## src/rtl/instruction_fetch.sv

```systemverilog
`default_nettype none
// ============================================================================
// Module      : instruction_fetch
// Description : Clocked fetch stage. Synchronises the program counter's
//               request, reads program memory, splits the word into an
//               MC14500B opcode/operand and offers it downstream on a
//               4-phase req/ack handshake.
// Revision    : 1.0 - initial release
// ============================================================================
module instruction_fetch #(
    parameter int ADDR_WIDTH  = 8,
    parameter int DATA_WIDTH  = 8,
    parameter int SYNC_STAGES = 2
) (
    input  logic                  clk,
    input  logic                  reset,
    input  logic                  req_prev,
    output logic                  ack_prev,
    input  logic [ADDR_WIDTH-1:0] address_in,
    output logic [ADDR_WIDTH-1:0] mem_addr,
    output logic                  mem_en,
    input  logic [DATA_WIDTH-1:0] mem_data,
    output logic [3:0]            opcode,
    output logic [DATA_WIDTH-5:0] operand,
    output logic                  req_next,
    input  logic                  ack_next
);

    typedef enum logic [2:0] {
        S_IDLE  = 3'd0,
        S_FETCH = 3'd1,
        S_LATCH = 3'd2,
        S_OFFER = 3'd3,
        S_DRAIN = 3'd4
    } state_t;

    logic [SYNC_STAGES-1:0] r_req_sync;
    logic [SYNC_STAGES-1:0] r_ack_sync;
    logic                   w_req_s;
    logic                   w_ack_s;

    state_t                 r_state;
    state_t                 w_state_nxt;
    logic [ADDR_WIDTH-1:0]  r_mem_addr;
    logic [ADDR_WIDTH-1:0]  w_mem_addr_nxt;
    logic                   r_mem_en;
    logic                   w_mem_en_nxt;
    logic [3:0]             r_opcode;
    logic [3:0]             w_opcode_nxt;
    logic [DATA_WIDTH-5:0]  r_operand;
    logic [DATA_WIDTH-5:0]  w_operand_nxt;
    logic                   r_req_next;
    logic                   w_req_next_nxt;
    logic                   r_ack_prev;
    logic                   w_ack_prev_nxt;

    // Both handshake inputs come from other timing domains.
    always_ff @(posedge clk or posedge reset) begin
        if (reset) begin
            r_req_sync <= '0;
            r_ack_sync <= '0;
        end else begin
            r_req_sync <= {r_req_sync[SYNC_STAGES-2:0], req_prev};
            r_ack_sync <= {r_ack_sync[SYNC_STAGES-2:0], ack_next};
        end
    end

    assign w_req_s = r_req_sync[SYNC_STAGES-1];
    assign w_ack_s = r_ack_sync[SYNC_STAGES-1];

    always_ff @(posedge clk or posedge reset) begin
        if (reset) begin
            r_state    <= S_IDLE;
            r_mem_addr <= '0;
            r_mem_en   <= 1'b0;
            r_opcode   <= '0;
            r_operand  <= '0;
            r_req_next <= 1'b0;
            r_ack_prev <= 1'b0;
        end else begin
            r_state    <= w_state_nxt;
            r_mem_addr <= w_mem_addr_nxt;
            r_mem_en   <= w_mem_en_nxt;
            r_opcode   <= w_opcode_nxt;
            r_operand  <= w_operand_nxt;
            r_req_next <= w_req_next_nxt;
            r_ack_prev <= w_ack_prev_nxt;
        end
    end

    // Outputs are computed for the state being entered, so each is a flop.
    always_comb begin
        w_state_nxt    = r_state;
        w_mem_addr_nxt = r_mem_addr;
        w_mem_en_nxt   = 1'b0;
        w_opcode_nxt   = r_opcode;
        w_operand_nxt  = r_operand;
        w_req_next_nxt = r_req_next;
        w_ack_prev_nxt = r_ack_prev;
        case (r_state)
            S_IDLE: begin
                if (w_req_s) begin
                    w_mem_addr_nxt = address_in;
                    w_mem_en_nxt   = 1'b1;
                    w_state_nxt    = S_FETCH;
                end
            end
            S_FETCH: begin
                w_state_nxt = S_LATCH;
            end
            S_LATCH: begin
                w_opcode_nxt   = mem_data[DATA_WIDTH-1 -: 4];
                w_operand_nxt  = mem_data[DATA_WIDTH-5:0];
                w_req_next_nxt = 1'b1;
                w_ack_prev_nxt = 1'b1;
                w_state_nxt    = S_OFFER;
            end
            S_OFFER: begin
                if (w_ack_s) begin
                    w_req_next_nxt = 1'b0;
                    w_state_nxt    = S_DRAIN;
                end
            end
            S_DRAIN: begin
                // Both sides must return to zero before the next request is seen.
                if (!w_req_s && !w_ack_s) begin
                    w_ack_prev_nxt = 1'b0;
                    w_state_nxt    = S_IDLE;
                end
            end
            default: begin
                w_state_nxt = S_IDLE;
            end
        endcase
    end

    assign mem_addr = r_mem_addr;
    assign mem_en   = r_mem_en;
    assign opcode   = r_opcode;
    assign operand  = r_operand;
    assign req_next = r_req_next;
    assign ack_prev = r_ack_prev;

endmodule
`default_nettype wire
```

## config.mk

```make
export PLATFORM = ihp-sg13g2
export DESIGN_NAME = instruction_fetch
export DESIGN_NICKNAME = d
export VERILOG_FILES = /design/src/rtl/instruction_fetch.sv
export SDC_FILE = /design/constraint.sdc
export NUM_CORES = 1
export LEC_CHECK = 0
export BUFFER_PORTS_ARGS = -buffer_cell sg13g2_buf_2
export CORE_AREA = 18 18 81 84
export DETAILED_ROUTE_END_ITERATION = 8
export DIE_AREA = 0 0 99 102
export GPL_TIMING_DRIVEN = 0
export HOLD_SLACK_MARGIN = 0.12
export PLACE_DENSITY = 0.72
export SETUP_SLACK_MARGIN = 0.02
export SLEW_MARGIN = 20
export SYNTH_ARGS = -nofsm -noshare
export SYNTH_HDL_FRONTEND = slang
export SYNTH_SLANG_ARGS = --single-unit
export TNS_END_PERCENT = 50
```

## constraint.sdc

```tcl
create_clock -name clk -period 1.1 [get_ports clk]
set_clock_uncertainty 0.1 [all_clocks]
set_input_delay 0.165 -clock clk [delete_from_list [all_inputs] [get_ports clk]]
set_output_delay 0.165 -clock clk [all_outputs]
set_load 0.03 [all_outputs]
```

Yosys cells after proc, flatten, opt, wreduce, memory -nomap -nowiden
Index checks and enable logic that the tools add are counted.
{ "word_totals": {"elab_cells": 36, "out_inout_bits": 19, "in_bits": 20, "regBits": 26} }
{ "op_classes": {"muxes": 10, "n_reduce_logical": 10, "eq_ne": 7} }
{ "ops": {"columns": ["operator", "count"], "rows": [
  ["one-hot mux 3 bit (5 select lines)", 1],
  ["2-to-1 mux 3 bit", 3],
  ["equality test 3 x 2 -> 1 bit, second input constant", 2],
  ["inequality test 2 bit, second input constant", 3],
  ["AND reduction 2 bit", 3],
  ["2-to-1 mux 1 bit", 4],
  ["one-hot mux 1 bit (2 select lines)", 2],
  ["nonzero test 2 bit", 2],
  ["equality test 3 x 1 -> 1 bit, second input constant", 1],
  ["equality test 3 bit, second input constant", 1],
  ["logical NOT 3 bit", 1],
  ["AND reduction 3 bit", 1],
  ["logical NOT 1 bit", 2],
  ["logical AND 1 bit", 1]
]} }

Longest topological paths before layout
Gate-level depths: netlist of the first run.
{ "depth": {"depth_word": 4, "ltp_mapped": 4, "mapped_depth_nobuf": 3} }

Worst setup path after synthesis of the first run
OpenSTA, ideal clock, no wires.
{ "synth_path": {"path_kind": "register to register", "startpoint": "reg r_state[2]", "endpoint": "reg r_opcode[0], in the netlist opcode[0]", "n_path_buf": 0, "required_time_ns": 0.878, "arrival_time_ns": 0.686, "path_slack_ns": 0.191, "stages_incl_launch_ff": 4, "path_cell_list": "dfrbpq_1 > nand2b_2 > nor2_2 > mux2_1"} }
{ "synth_between": {"elab_chain_len": 1} }
{ "synth_rtl": {"columns": ["element", "line", "rtl"], "rows": [
  ["start, declared", "42", "state_t r_state;"],
  ["start signal, assigned", "81", "r_state <= w_state_nxt;"],
  ["equality test 3 x 2 -> 1 bit", "100", "case (r_state)"],
  ["end signal, assigned", "84", "r_opcode <= w_opcode_nxt;"],
  ["end, declared", "48", "logic [3:0] r_opcode;"]
]} }
Every way passes these cells.
A chain may end at the register's enable or synchronous reset.

Worst setup path after layout of the first run
{ "layout_path": {"startpoint": "reg r_state[0]", "endpoint": "reg r_mem_addr[4], in the netlist mem_addr[4]"} }
{ "layout_between": {"elab_chain_len": 2} }
{ "layout_rtl": {"columns": ["element", "line", "rtl"], "rows": [
  ["logical NOT 3 bit", "100", null],
  ["AND reduction 2 bit (no source line)", null, null],
  ["end signal, assigned", "82", "r_mem_addr <= w_mem_addr_nxt;"],
  ["end, declared", "44", "logic [ADDR_WIDTH-1:0] r_mem_addr;"]
]} }
Every way passes these cells.

==> impl_metrics.toml, run 1 <==
[outcome]
outcome = "finished clean"

[global_route]
antenna_found_initial = 0
grt_max_degree = 9
grt_usage_pct = 4.90
grt_pass1_wl_mm = 5.30
overflow = 0
grt_pass1_vias = 797

[yosys]
synthMuxAreaShare_pct = 16.2
synth_cell_types = 17
ys_seq_elements = 26
seq_area_frac_synth_pct = 71.3
synth_comb_area_leader = "multiplexers"
yosys.area.top_type = "dfrbpq_1"
yosys-top-cells-area = "dfrbpq_1 71%, mux2_1 16%, o21ai_1 1.5%"
synth_top_area_share_pct = 71.3
synth_compound_area_share_pct = 3.15
synth.avg_cell_area_um2 = 27.1
synth_xor_area_share_pct = 0
synthCells = 66
yosys.area_share.simple_pct = 7.31
yosys_warnings = 1
netlist_area_um2 = 1790
syn_nets = 86

[floorplanning]
dieArea_um2 = 10100
io_pins = 39
initial_core_util_pct = 44.6
die_y_um = 102
tap_cells = 0
core-area_um2 = 4010
rows = 17
fp.dieW_um = 99

[power_and_ir_drop]
swShare_pct = 27.8
peakVddDrop_v = 0.00587
p_comb_share_pct = 33.9
clockPowerShare_pct = 8.1
p_switching_uw = 952
power_density_nw_per_um2 = 1330
leakagePower_uw = 0.111
seqPwrFrac_pct = 58.0
p_int_uw = 2470

[min_path]
worstHoldEndpoint = "ack_prev"
hp-start = "ack_prev"
hold_depth = 2
hp-class = "flop to flop"

[setup_path]
critPathKind = "flop to flop"
slowest_stage = "dfrbpq_2"
worstPathArrival_ns = 1.00
cp_cell_sequence = "nor2_2 > nand3b_1 > buf_4 > buf_2 > mux2_1"
crit_path_start_kind = "flop"
reg2reg_depth = 5
crit_required_ns = 1.09
startpoint = "r_state[0]"
max_stage_delay_ns = 0.23
reg2reg_from = "r_state[0]"
cp-end-kind = "flop"
crit_fanout = 8
r2r_slack_ns = 0.08
reg2reg_to = "mem_addr[4]"

[detailed_routing]
routed-via-count = 725
totalWireLength_mm = 3.31
wl_per_cell_um = 24.0
first_iter_violations = 40
dr.pass1.iters = 4
drc_errors = 0
routed_via_density = 5.25
ant_nets = 0

[final_layout]
nNetsFinal = 158
stdcell_area_um2 = 2570
layout_common_cells = "45 x buf_2, 24 x dfrbpq_1, 20 x dlygate4sd3_1"
stdcell_count = 138
final_core_util_pct = 64.2
n_antenna_cell = 0
final_common_cell = "buf_2"
drive_above_1_share_pct = 37.0
area_growth_syn_to_layout_pct = 44.0

[place]
portBuffers = 38
dp_hpwl_mm = 2.47
globalplace.congestion = 0.507
dp_cells = 111
placed_cell_area_um2 = 2180
pre_cts_ws_ns = -0.00750

[timing]
drv_slew = 0
fmax_ghz = 0.985
setup_violations = 0
tightest_slew_ns = 0.222
layout_min_cycle_time_ns = 1.02
period_share_pct = 92.3
setup_slack_ns = 0.0846
max_slew_margin_pct = 91.2
rsz0062_at_grt = "no"
drv_fanout = 0
finalHoldViolations = 0

[clock_network]
clockBufferDepth = 2
path_clk_slew_ns = 0.07
cts-buffers-inserted = 5
cts_setup_buffers = 0
root_buffer = "buf_2"
cts_tree = "built"
clk_latency_ns = 0.20
clock_sinks = 26
htree_num_levels = 2

[run]
drv_cap = 0
[worst max path at each step]
stage / endpoint / slack [ns] / depth (start not counted)
floorplan: ack_prev / 0.18 / 1
global placement: mem_addr[6] / -0.03 / 2
detailed placement: mem_addr[4] / -0.007 / 5
CTS: opcode[3] / 0.005 / 4
global route: mem_addr[4] / 0.02 / 5
finish: mem_addr[4] / 0.08 / 5
[per-layer routing]
| metal | track usage (%) | vias up | routed length [um] |
|---|---|---|---|
| Metal5 | 0 | - | 0 |
| Metal4 | 0 | 0 | 26 |
| Metal3 | 6.09 | 9 | 1120 |
| Metal2 | 14.4 | 328 | 2160 |
| Metal1 | - | 388 | - |
[layout make-up]
class / instances / area [um^2]
repair buffers: 65 / 726
flip-flops and latches: 26 / 1280
multi-input cells: 35 / 477
fillers: 192 / 1440
plain buffers: 1 / 14.5
clock buffers: 5 / 45.4
clock inverters: 2 / 10.9
inverters: 4 / 21.8
[flip-flops by register name (all words and copies together) (netlist names)]
signal      count
mem_addr        8
ack_prev        1
r_ack_sync      2
r_req_sync      2
req_next        1
r_state         3
opcode          4
operand         4
mem_en          1
[per-stage QoR]
stage | hold slack [ns] | setup TNS [ns] | total power [uW]
2_1_floorplan | 0.0836 | 0 | 2710
3_3_place_gp | 0.0838 | -0.655 | 3060
3_5_place_dp | 0.0853 | -0.00750 | 3110
4_1_cts | 0.216 | 0 | 3420
5_1_grt | 0.238 | 0 | 3590
6_report | 0.210 | 0 | 3420
[critical path: cells and delay by family (launching register included)]
kind,cells,cell delay [ns]
flops,1,0.23
buf+inv,2,0.22
simple gates,2,0.19
mux,1,0.16
[cell families after synthesis]
logic type             count (synthesis)
flip-flops                            26
multiplexers                          16
AND/OR/NAND/NOR                       13
AO/OA/AOI/OAI                          6
buffers and inverters                  5
[repair_timing]
action | in CTS | in global routing
hold buffers | 20 | 0
hold endpoints to repair | 20 | 0
gates cloned | 0 | 0
resized for setup | 1 | 3
setup endpoints to repair | 14 | 14
pin swaps | 0 | 0
[synth_stat cells]
| master | number |
|---|---|
| a21oi_1 | 2 |
| a22oi_1 | 1 |
| and3_1 | 1 |
| buf_4 | 1 |
| dfrbpq_1 | 26 |
| inv_1 | 4 |
| mux2_1 | 16 |
| nand2_1 | 1 |
| nand2b_1 | 1 |
| nand2b_2 | 1 |
| nand3_1 | 1 |
| nand3b_1 | 1 |
| nor2_1 | 1 |
| nor2_2 | 2 |
| nor3_1 | 1 |
| o21ai_1 | 3 |
| or2_1 | 3 |
[power by group through the flow]
stage,clock network [uW],logic (uW),registers (uW)
6_report,277,1160,1990
5_1_grt,321,1240,2030
4_1_cts,286,1150,1980
3_5_place_dp,0,1110,2000
3_3_place_gp,0,1070,1990
2_1_floorplan,0,427,2280
Power figures use the tool's default switching activity.
==> run 2, diff against run 1 <==
- CTS_BUF_LIST: unset -> sg13g2_buf_4 sg13g2_buf_8
==> run 2 against run 1 <==
  * Critical path depth is the same
  * Design area grew 1.1%
  * Utilization grew 0.68 points
  * Sequential cell count is the same
  * Register-to-register slack is essentially flat
  * Via count grew 1.1%
==> impl_metrics.toml, run 2 (synthesis gave the netlist of run 1 again) <==
[outcome]
outcome = "finished clean"

[detailed_routing]
wl_metal3_mm = 1.11
routed_via_density = 5.31
route.metal4.wl_um = 83
ant_nets = 0
wl_metal2_mm = 2.18
first_iter_violations = 45
routed-via-count = 733
dr.pass1.iters = 4
drc_errors = 0
totalWireLength_mm = 3.38
wl_per_cell_um = 24.5

[timing]
tightest_slew_ns = 0.224
drv_fanout = 0
max_slew_margin_pct = 91.1
setup_violations = 0
finalHoldViolations = 0
layout_min_cycle_time_ns = 1.01
period_share_pct = 91.9
rsz0062_at_grt = "no"
drv_slew = 0
fmax_ghz = 0.990

[power_and_ir_drop]
swShare_pct = 27.3
clockPowerShare_pct = 10.4
p_comb_share_pct = 32.9
finalPower_uw = 3520
leakagePower_uw = 0.110
power_density_nw_per_um2 = 1350
p_switching_uw = 961
p_int_uw = 2550
peakVddDrop_v = 0.0186
seqPwrFrac_pct = 56.7

[final_layout]
multi_input_area_um2 = 477
largest_reg_flops = 8
nNetsFinal = 158
seqCellArea_um2 = 1280
drive_above_1_share_pct = 37.0
area_growth_syn_to_layout_pct = 45.5
fill_cells = 190
n_antenna_cell = 0
layout_common_cells = "40 x buf_2, 24 x dfrbpq_1, 20 x dlygate4sd3_1"
stdcell_count = 138
final_common_cell = "buf_2"

[clock_network]
root_buffer = "buf_4"
clock_sinks = 26
clk_latency_ns = 0.19
htree_num_levels = 2
cts-buffers-inserted = 5
path_clk_slew_ns = 0.05
cts_tree = "built"
cts_setup_buffers = 0
clockBufferDepth = 2

[global_route]
grt_max_degree = 9
grt_pass1_wl_mm = 5.44
overflow = 0
grt_pass1_vias = 795
antenna_found_initial = 0
grt_usage_pct = 5.07

[run]
drv_cap = 0

[setup_path]
crit_fanout = 8
worstPathArrival_ns = 0.98
cp-end-kind = "flop"
crit_required_ns = 1.07
crit_path_start_kind = "flop"
critPathKind = "flop to flop"
reg2reg_depth = 5

[floorplanning]
io_pins = 39
initial_core_util_pct = 44.6
die_y_um = 102
rows = 17
dieArea_um2 = 10100
core-area_um2 = 4010
tap_cells = 0
fp.dieW_um = 99

[place]
dp_cells = 111
globalplace.congestion = 0.507
portBuffers = 38
dp_hpwl_mm = 2.47

[min_path]
hold_depth = 2
hp-class = "flop to flop"
run 2: cell count changes in the layout (fill, tap and decap cells not counted):
cell and delta:
buf_2 -5, buf_4 +5
run 2: final cells by class:
type,count,area share [%]
Clock inverter,2,0.419
Clock buffer,5,2.79
Inverter,4,0.837
Sequential cell,26,49.1
Timing Repair Buffer,65,27.9
Multi-Input combinational cell,35,18.4
Buffer,1,0.558
run 2: critical path, cell delays in order, from the launching register on:
cell,delay (ns)
dfrbpq_2,0.22
nor2_2,0.09
nand3b_1,0.10
buf_4,0.09
buf_2,0.13
mux2_1,0.16
run 2: final timing paths:
kind,startpoint,slack [ns],end
min reg2reg,ack_prev,0.20,ack_prev
min in group asynchronous,reset,0.35,r_state[0]
max in group asynchronous,reset,0.43,mem_addr[7]
max,r_state[0],0.09,mem_addr[4]
max reg2reg,r_state[0],0.09,mem_addr[4]
min,ack_prev,0.20,ack_prev
run 2: power groups by stage:
stage          Combinational (uW)  Sequential (uW)  Clock [uW]
2_1_floorplan                 427             2280           0
3_3_place_gp                 1070             1990           0
3_5_place_dp                 1110             2000           0
4_1_cts                      1160             1990         372
5_1_grt                      1240             2040         410
6_report                     1160             1990         365
run 2: timing repair:
action                                 4_1_cts  5_1_grt
resized for setup                            1        3
endpoints found under the hold margin       20        0
cloned                                       0        0
hold buffers                                20        0
setup endpoints to repair                   14       14
run 2: per-layer routing:
metal	track usage, %	share of wire [%]	vias up
Metal3	6.06	33	17
Metal2	15.2	65	323
Metal5	0	0.18	-
Metal1	-	-	391
Metal4	0	2.5	2
run 2: per-stage QoR:
stage | TNS, ns | area, um^2 | setup WS, ns | hold WS [ns] | util, %
floorplan | 0 | 1790 | 0.180 | 0.0836 | -
global placement | -0.655 | 2130 | -0.0285 | 0.0838 | 53.2
detailed placement | -0.00750 | 2180 | -0.00750 | 0.0853 | 54.4
CTS | 0 | 2590 | 0.00977 | 0.210 | 64.7
global route | 0 | 2600 | 0.0238 | 0.230 | 64.8
finish | 0 | 2600 | 0.0894 | 0.202 | 64.8
==> run 3, diff against run 2 <==
- BUFFER_PORTS_ARGS: -buffer_cell sg13g2_buf_2 -> unset
- DONT_BUFFER_PORTS: unset -> 1
- PLACE_DENSITY: 0.72 -> 0.6
==> run 3 against run 2 <==
  * Sequential share of layout area increased by 7.7 points
  * Setup slack got worse by 0.0028 ns
  * Non-clock buffer count decreased by 39
  * Global-route usage decreased by 0.49 points
  * First-iteration DRC count decreased by 38%
  * Total power decreased by 7.4%
  * Combinational power decreased by 53%
  * Sequential cell count unchanged
  * Utilization decreased by 8.8 points
  * Hold slack got worse by 0.048 ns
  * Clock power about the same
  * Critical path type unchanged
  * Critical endpoint is now opcode[1]
==> impl_metrics.toml, run 3 (synthesis gave the netlist of run 1 again) <==
[setup_path]
r2r_slack_ns = 0.09
worstPathArrival_ns = 0.99
cp_cell_sequence = "nand2b_2 > nor2_2 > buf_2 > mux2_1"
critPathKind = "flop to flop"
critical-path-top-delay-family = "flip-flops"
crit_required_ns = 1.08
cp-end-kind = "flop"
crit_path_start_kind = "flop"
slowest_stage = "dfrbpq_1"
path_buf_inv = 1
max_stage_delay_ns = 0.23
crit_fanout = 8

[clock_network]
clockBufferDepth = 2
clock_sinks = 26
cts_tree = "built"
clk_latency_ns = 0.19
path_clk_slew_ns = 0.05
root_buffer = "buf_4"
htree_num_levels = 2
cts_setup_buffers = 0
cts-buffers-inserted = 5

[run]
drv_cap = 0

[final_layout]
final_common_cell = "dfrbpq_1"
layout_common_cells = "24 x dfrbpq_1, 20 x dlygate4sd3_1, 16 x mux2_1"
area_growth_syn_to_layout_pct = 25.8
n_antenna_cell = 0
seqCellArea_um2 = 1280
drive_above_1_share_pct = 13.1
nNetsFinal = 119
stdcell_count = 99
fill_cells = 210
largest_reg_flops = 8
stdcell_area_um2 = 2250
multi_input_area_um2 = 477

[timing]
finalHoldViolations = 0
fin_tns_setup_ns = 0
rsz0062_at_grt = "yes"
layout_min_cycle_time_ns = 1.01
setup_violations = 0
period_share_pct = 92.1
drv_fanout = 0
tightest_slew_ns = 0.216
drv_slew = 0
max_slew_margin_pct = 91.4
fmax_ghz = 0.987

[floorplanning]
fp.dieW_um = 99
io_pins = 39
die_y_um = 102
core-area_um2 = 4010
initial_core_util_pct = 44.6
rows = 17
tap_cells = 0
dieArea_um2 = 10100

[power_and_ir_drop]
peakVddDrop_v = 0.00602
power_density_nw_per_um2 = 1450
p_switching_uw = 887
leakagePower_uw = 0.127
clockPowerShare_pct = 11.1
seqPwrFrac_pct = 72.2
swShare_pct = 27.2
p_int_uw = 2370
p_comb_share_pct = 16.7

[place]
portBuffers = 0
dp_hpwl_mm = 2.10
globalplace.congestion = 0.509
placed_cell_area_um2 = 1830
dp_cells = 72

[global_route]
grt_usage_pct = 4.58
grt_pass1_wl_mm = 4.68
grt_pass1_vias = 640
top_usage_layer = "Metal2"
overflow = 0
grt_max_degree = 9
use_metal3_pct = 6.76
use_metal4_pct = 0
use_metal2_pct = 12.1
antenna_found_initial = 0

[detailed_routing]
first_iter_violations = 28
wl_per_cell_um = 30.3
ant_nets = 0
totalWireLength_mm = 3.00
wl_metal2_mm = 1.82
drc_errors = 0
wl_metal3_mm = 1.18
routed-via-count = 576
route.metal4.wl_um = 5
routed_via_density = 5.82
dr.pass1.iters = 4

[outcome]
outcome = "finished clean"

[min_path]
hp-class = "input port to asynchronous set/reset pin"
run 3: changes by cell type in the layout (fill, tap and decap cells not counted):
| cell | before | now |
|---|---|---|
| buf_2 | 40 | 2 |
| buf_1 | 5 | 4 |
run 3: power by group through the flow:
stage	combinational [uW]	clock [uW]	sequential, uW
6_report	544	363	2350
5_1_grt	607	417	2400
2_1_floorplan	427	0	2280
3_3_place_gp	467	0	2360
3_5_place_dp	494	0	2370
4_1_cts	541	377	2360
run 3: what timing repair did:
| action | 4_1_cts | 5_1_grt |
|---|---|---|
| hold buffers | 20 | 0 |
| setup endpoints to repair | 14 | 13 |
| gates cloned | 0 | 0 |
| resized for setup | 2 | 2 |
| hold endpoints to repair | 20 | 0 |
run 3: routing by layer:
| metal | vias to the layer above | part of all wire (%) |
|---|---|---|
| Metal1 | 314 | - |
| Metal4 | 0 | 0.17 |
| Metal3 | 2 | 39 |
| Metal2 | 260 | 61 |
| Metal5 | - | 0 |
run 3: final timing paths:
kind | cells past startpoint | to | start
max reg2reg | 4 | opcode[1] | r_state[2]
max in group asynchronous | 4 | r_req_sync[0] | reset
min in group clk | 1 | r_state[0] | r_state[2]
min reg2reg | 1 | r_state[0] | r_state[2]
min | 2 | r_state[0] | reset
max | 4 | opcode[1] | r_state[2]
run 3: area by class of cell:
type	instances	share of cell area, %
clock buffers	5	3.23
multi-input cells	35	21.2
inverters	4	0.969
flip-flops and latches	26	56.8
plain buffers	1	0.646
repair buffers	26	16.6
clock inverters	2	0.484
run 3: stage by stage:
step	total power (uW)	utilization (%)	hold slack (ns)	setup WS, ns
after CTS	3280	56.0	0.161	0.0650
final	3260	56.1	0.154	0.0866
after floorplan	2710	-	0.0836	0.180
after global placement	2830	44.6	0.0852	0.0266
after global routing	3430	56.1	0.168	0.00753
after detailed placement	2860	45.7	0.0850	-0.0186
